--- config.mk ---
export PLATFORM = ihp-sg13g2
export DESIGN_NAME = mic_sequencer
export DESIGN_NICKNAME = d
export VERILOG_FILES = /design/src/rtl/mic_pkg.sv /design/src/rtl/mic_next_addr.sv /design/src/rtl/mic_sequencer.sv
export SDC_FILE = /design/constraint.sdc
export NUM_CORES = 1
export LEC_CHECK = 0
export ABC_AREA = 1
export ABC_CLOCK_PERIOD_IN_PS = 1400
export BUFFER_PORTS_ARGS = -buffer_cell sg13g2_buf_2
export CORE_MARGIN = 30
export CORE_UTILIZATION = 49
export DETAILED_ROUTE_END_ITERATION = 7
export PLACE_DENSITY = 0.86
export SLEW_MARGIN = 20
export SYNTH_ARGS = -nofsm -noshare
export SYNTH_HDL_FRONTEND = slang
export SYNTH_SLANG_ARGS = --single-unit
--- constraint.sdc ---
create_clock -name clock -period 1.4 [get_ports clock]
set_input_delay 0.35 -clock clock [delete_from_list [all_inputs] [get_ports clock]]
set_output_delay 0.35 -clock clock [all_outputs]
set_load 0.005 [all_outputs]
--- src/rtl/mic_pkg.sv ---
// Shared definitions for the microprogram sequencer: microinstruction layout,
// FSM states, C-bus destination codes and memory request bits.
package mic_pkg;

    localparam int unsigned UINSTR_W  = 31;
    localparam int unsigned ADDR_W    = 9;
    localparam int unsigned MBR_W     = 8;

    localparam int unsigned NEXT_LSB  = 22;
    localparam int unsigned NEXT_W    = 9;
    localparam int unsigned JAM_LSB   = 19;
    localparam int unsigned JAM_W     = 3;
    localparam int unsigned ALU_LSB   = 11;
    localparam int unsigned ALU_W     = 8;
    localparam int unsigned CCODE_LSB = 7;
    localparam int unsigned CCODE_W   = 4;
    localparam int unsigned MEM_LSB   = 4;
    localparam int unsigned MEM_W     = 3;
    localparam int unsigned BCODE_LSB = 0;
    localparam int unsigned BCODE_W   = 4;

    // Bit indices inside the jam and mem fields
    localparam int unsigned JAM_JMPC  = 2;
    localparam int unsigned JAM_JAMN  = 1;
    localparam int unsigned JAM_JAMZ  = 0;
    localparam int unsigned MEM_WRITE = 2;
    localparam int unsigned MEM_READ  = 1;
    localparam int unsigned MEM_FETCH = 0;

    localparam logic [CCODE_W-1:0] C_MAR  = 4'd0;
    localparam logic [CCODE_W-1:0] C_MDR  = 4'd1;
    localparam logic [CCODE_W-1:0] C_PC   = 4'd2;
    localparam logic [CCODE_W-1:0] C_SP   = 4'd3;
    localparam logic [CCODE_W-1:0] C_LV   = 4'd4;
    localparam logic [CCODE_W-1:0] C_CPP  = 4'd5;
    localparam logic [CCODE_W-1:0] C_TOS  = 4'd6;
    localparam logic [CCODE_W-1:0] C_OPC  = 4'd7;
    localparam logic [CCODE_W-1:0] C_H    = 4'd8;
    localparam logic [CCODE_W-1:0] C_NONE = 4'd15;

    typedef enum logic [1:0] {
        FETCH    = 2'd0,
        EXEC     = 2'd1,
        MEM_WAIT = 2'd2,
        HALTED   = 2'd3
    } state_t;

    typedef struct packed {
        logic [NEXT_W-1:0]  next_addr;
        logic [JAM_W-1:0]   jam;
        logic [ALU_W-1:0]   alu;
        logic [CCODE_W-1:0] ccode;
        logic [MEM_W-1:0]   mem;
        logic [BCODE_W-1:0] bcode;
    } uinstr_t;

    function automatic uinstr_t decode_uinstr(input logic [UINSTR_W-1:0] w);
        uinstr_t u;
        u.next_addr = w[NEXT_LSB  +: NEXT_W];
        u.jam       = w[JAM_LSB   +: JAM_W];
        u.alu       = w[ALU_LSB   +: ALU_W];
        u.ccode     = w[CCODE_LSB +: CCODE_W];
        u.mem       = w[MEM_LSB   +: MEM_W];
        u.bcode     = w[BCODE_LSB +: BCODE_W];
        return u;
    endfunction

endpackage

--- src/rtl/mic_next_addr.sv ---
// Next-MPC formation: OR-merge of the next-address field with MBR and the
// conditional N/Z jam bits. No arithmetic, so no carry between bit 7 and bit 8.
module mic_next_addr
    import mic_pkg::*;
(
    input  logic [NEXT_W-1:0] next_addr,
    input  logic [JAM_W-1:0]  jam,
    input  logic              n_flag,
    input  logic              z_flag,
    input  logic [MBR_W-1:0]  mbr,
    output logic [ADDR_W-1:0] next_mpc
);

    always_comb begin
        next_mpc[MBR_W-1:0] = next_addr[MBR_W-1:0] | (jam[JAM_JMPC] ? mbr : MBR_W'(0));
        next_mpc[MBR_W]     = next_addr[MBR_W]
                            | (jam[JAM_JAMN] & n_flag)
                            | (jam[JAM_JAMZ] & z_flag);
    end

endmodule

--- src/rtl/mic_sequencer.sv ---
// Microprogram sequencer: reads microinstructions from an external control store,
// drives one cycle of datapath controls and memory pulses, then forms the next MPC.
module mic_sequencer
    import mic_pkg::*;
(
    input  logic                clock,
    input  logic                reset_n,
    output logic [ADDR_W-1:0]   cs_addr,
    input  logic [UINSTR_W-1:0] cs_data,
    input  logic                n_flag,
    input  logic                z_flag,
    input  logic [MBR_W-1:0]    mbr,
    input  logic                mem_ready,
    input  logic                halt,
    output logic [CCODE_W-1:0]  controlC,
    output logic [BCODE_W-1:0]  controlB,
    output logic [ALU_W-1:0]    alu_ctrl,
    output logic                mem_rd,
    output logic                mem_wr,
    output logic                mem_fetch,
    output logic                busy,
    output logic                halted
);

    state_t              state_q, state_d;
    logic [ADDR_W-1:0]   mpc_q, mpc_d;
    logic [NEXT_W-1:0]   ir_next_q, ir_next_d;
    logic [JAM_W-1:0]    ir_jam_q, ir_jam_d;
    logic [ADDR_W-1:0]   next_mpc;
    logic [CCODE_W-1:0]  controlc_d;
    logic [BCODE_W-1:0]  controlb_d;
    logic [ALU_W-1:0]    alu_ctrl_d;
    logic                mem_rd_d, mem_wr_d, mem_fetch_d;
    logic                busy_d, halted_d;
    logic                mem_req;
    uinstr_t             uin;

    assign uin     = decode_uinstr(cs_data);
    assign cs_addr = mpc_q;
    // Pulses are only ever high in EXEC, so they double as "this uinstr touches memory"
    assign mem_req = mem_rd | mem_wr | mem_fetch;

    mic_next_addr u_next_addr (
        .next_addr (ir_next_q),
        .jam       (ir_jam_q),
        .n_flag    (n_flag),
        .z_flag    (z_flag),
        .mbr       (mbr),
        .next_mpc  (next_mpc)
    );

    always_comb begin
        state_d     = state_q;
        mpc_d       = mpc_q;
        ir_next_d   = ir_next_q;
        ir_jam_d    = ir_jam_q;
        controlc_d  = C_NONE;
        controlb_d  = '0;
        alu_ctrl_d  = '0;
        mem_rd_d    = 1'b0;
        mem_wr_d    = 1'b0;
        mem_fetch_d = 1'b0;
        busy_d      = 1'b0;
        halted_d    = 1'b0;

        case (state_q)
            FETCH: begin
                state_d   = EXEC;
                ir_next_d = uin.next_addr;
                ir_jam_d  = uin.jam;
            end
            EXEC: begin
                mpc_d = next_mpc;
                if (mem_req)   state_d = MEM_WAIT;
                else if (halt) state_d = HALTED;
                else           state_d = FETCH;
            end
            MEM_WAIT: begin
                if (mem_ready) state_d = halt ? HALTED : FETCH;
            end
            HALTED: begin
                if (!halt) state_d = FETCH;
            end
            default: state_d = FETCH;
        endcase

        // Outputs are registered, so they are derived from the state being entered
        if (state_d == EXEC) begin
            controlc_d  = uin.ccode;
            controlb_d  = uin.bcode;
            alu_ctrl_d  = uin.alu;
            mem_wr_d    = uin.mem[MEM_WRITE];
            mem_rd_d    = uin.mem[MEM_READ];
            mem_fetch_d = uin.mem[MEM_FETCH];
        end
        busy_d   = (state_d == MEM_WAIT);
        halted_d = (state_d == HALTED);
    end

    always_ff @(posedge clock or negedge reset_n) begin
        if (!reset_n) begin
            state_q   <= FETCH;
            mpc_q     <= '0;
            ir_next_q <= '0;
            ir_jam_q  <= '0;
            controlC  <= C_NONE;
            controlB  <= '0;
            alu_ctrl  <= '0;
            mem_rd    <= 1'b0;
            mem_wr    <= 1'b0;
            mem_fetch <= 1'b0;
            busy      <= 1'b0;
            halted    <= 1'b0;
        end else begin
            state_q   <= state_d;
            mpc_q     <= mpc_d;
            ir_next_q <= ir_next_d;
            ir_jam_q  <= ir_jam_d;
            controlC  <= controlc_d;
            controlB  <= controlb_d;
            alu_ctrl  <= alu_ctrl_d;
            mem_rd    <= mem_rd_d;
            mem_wr    <= mem_wr_d;
            mem_fetch <= mem_fetch_d;
            busy      <= busy_d;
            halted    <= halted_d;
        end
    end

endmodule

==> impl_results.md <==
- Mapped Avg Cell Area: 22.6 sq um
- I/O pins: 75
- Max Slew Vio Count: 0
- Setup Total Neg Slack: 0 ns
- First-pass GRT wire length: 9200 um
- Synth top area cells: dfrbpq_1, mux2_1, a21oi_1, nor2b_1, nor2_1
- Non-Filler Instances: 230
- Synthesized net count: 180
- Die X: 139 um
- Row count: 20
- Post-synthesis sequential area ratio: 0.707
- Reg area: 0.00216 sq mm
- CP Launch Type: register
- Sw frac: 0.213
- Fin Clk Skew: 0.00492 ns
- Logic pwr share: 0.232
- DIE AREA: 0.0193 sq mm
- Hold crit path type: in2reg
- HP Start: cs_data[7]
- Iter 0 DRT Violations: 25
- Via-to-Cell Ratio: 5.09
- I/O Buffers: 74
- Clock tree sinks: 44
- CTS clock-pin slew for the worst setup and hold paths: 0.05 ns
- Worst path required time: 1.52 ns
- ANT nets after route: 0
- Antenna violations before repair: 0
- Post-synth top area cell: dfrbpq_1
- Synth top area share: 0.707
- Final hold violations: 0
- Largest net degree at the start of global routing: 9
- RR Endpoint: ir_jam_q[0]$_DFFE_PN0P_
- Die height: 139 um
- Hold endpoint: controlC[0]$_DFF_PN1_
- Worst Reg-to-Reg Cells: 3
- Synth unique cells: 16
- Routed WL: 6450 um
- Core Area: 0.00591 sq mm
- Sw Pwr: 0.839 mW
- Slew HR: 0.910
- Grt total ovfl: 0
- Final setup vio count: 0
- Period utilization: 0.674
- Pins over their fanout limit: 0
- Post-CTS Hold Buffers: 0
- Reg power frac: 0.638
- Status: finished clean
- Ratio of cells with drive above 1 in the final layout: 0.387
- Synth top cells by count: dfrbpq_1, a21oi_1, nor2b_1
- Clock latency at the later pin of the worst-skew pair: 0.23 ns
- Worst setup path startpoint: state_q[0]$_DFF_PN0_
- Number of synthesized register bits: 44
- GP Congestion: 0.601
- # placed instances: 217
- CTS Root Cell: buf_4
- Total GRT Usage: 0.0461
- DRC: 0
- Peak VDD IR: 0.00603 V
- Critical Path End Type: register
- YS warnings: 1
- Critical-path maximum fanout: 8
- Pwr dens: 1010 mW/mm^2
- Leakage: 152 nW
- Multi-input logic area: 753 sq um
- Crit path time final: 0.944 ns
- Worst R2R Setup Slack: 0.46 ns
- Cells after synthesis: 135
- Diode count: 0
- Critical path arrival: 1.06 ns
- Most numerous cell in the Yosys netlist: dfrbpq_1
- Num CTS Buffers: 9
- Synthesis-to-finish area growth: 27.8%
- Hold Crit Depth: 2
- HPWL after DPL: 5470 um
- Vias in the first global route: 1265
- Fmax: 1.06 GHz
- CTS tree: built
- Crit Path Class: reg2reg
- Synthesized area: 0.00305 sq mm
- Worst-Margin Slew: 0.225 ns
- Well Taps: 0
- Post-CTS Setup Bufs: 0
- Vias: 1170
- Fin nets: 273
- Worst R2R Start: state_q[0]$_DFF_PN0_
- Power, Total: 3.94 mW
- Starting Density: 0.516
- Clk buf depth: 2
- Drt first pass iters: 4
- RSZ-0062 raised after global routing: no
- Drt wl/cell: 28.1 um
- Pint: 3.10 mW
- Resized Gates After CTS: 0
- Filler instances: 286
- Main synth FF type: dfrbpq_1
- Clock power share: 0.130
- H-tree levels: 3
- Max Cap Viol: 0
-- per-layer routing --
metal,track usage,wire [um],vias to the layer above,share of wire
Metal1,-,-,656,-
Metal2,0.0920,2740,509,0.42
Metal3,0.0919,3690,5,0.57
Metal4,0,22,0,0.0034
Metal5,0,0,-,0
-- area by class of cell --
cell class                 instances  area share
clock buffer                       9      0.0335
clock inverter                     4     0.00559
inverter                          11      0.0177
multi-input combinational         75       0.193
sequential                        44       0.553
timing repair buffer              87       0.197
-- metrics by stage --
stage                      util  worst slack [ns]  hold WS [ns]  instance area (sq um)
after floorplan               -             0.697         0.282                   3050
after global placement    0.633             0.507         0.287                   3740
after detailed placement  0.633             0.451         0.291                   3740
after CTS                 0.659             0.447         0.222                   3900
after global routing      0.659             0.403         0.208                   3900
final                     0.659             0.456         0.231                   3900
-- cell families after synthesis --
logic type	share of synthesized area
AOI/OAI and AO/OA	0.0565
buffers and inverters	0.0464
DFF	0.707
muxes	0.0714
and+or+nand+nor	0.119
-- critical path, stage by stage, from the launching register on --
cell and delay [ns]:
dfrbpq_1 0.21, nor2_2 0.20, buf_1 0.22, mux2_1 0.19
-- layout by cell type, fill, tap and decap left out, drive strengths merged --
cell type	n
nand2	9
dfrbpq	44
nor2b	16
a21oi	19
nor2	15
nand2b	2
mux2	12
buf	96
inv	15
nand3	2
-- power by group through the flow --
stage / combinational, mW / sequential [mW] / clock, mW
after floorplan: 0.572 / 2.52 / 0
after global placement: 0.909 / 2.53 / 0
after detailed placement: 0.935 / 2.54 / 0
after CTS: 0.938 / 2.52 / 0.533
after global routing: 1.03 / 2.55 / 0.578
final: 0.916 / 2.52 / 0.512
-- registers in the layout (all words and copies together), names as in the netlist --
signal / cells
state_q: 2
alu_ctrl: 8
controlC: 4
mem_fetch: 1
busy: 1
mem_wr: 1
ir_jam_q: 3
halted: 1
cs_addr: 9
ir_next_q: 9
mem_rd: 1
controlB: 4
-- worst max path at each step --
| stage | endpoint | cells after the start |
|---|---|---|
| CTS | ir_jam_q[0]$_DFFE_PN0P_ | 3 |
| floorplan | busy$_DFF_PN0_ | 5 |
| global route | ir_jam_q[0]$_DFFE_PN0P_ | 3 |
| detailed placement | ir_next_q[4]$_DFFE_PN0P_ | 3 |
| global placement | ir_next_q[0]$_DFFE_PN0P_ | 3 |
| finish | ir_jam_q[0]$_DFFE_PN0P_ | 3 |
Note: power is estimated with default switching activity, not from simulation.
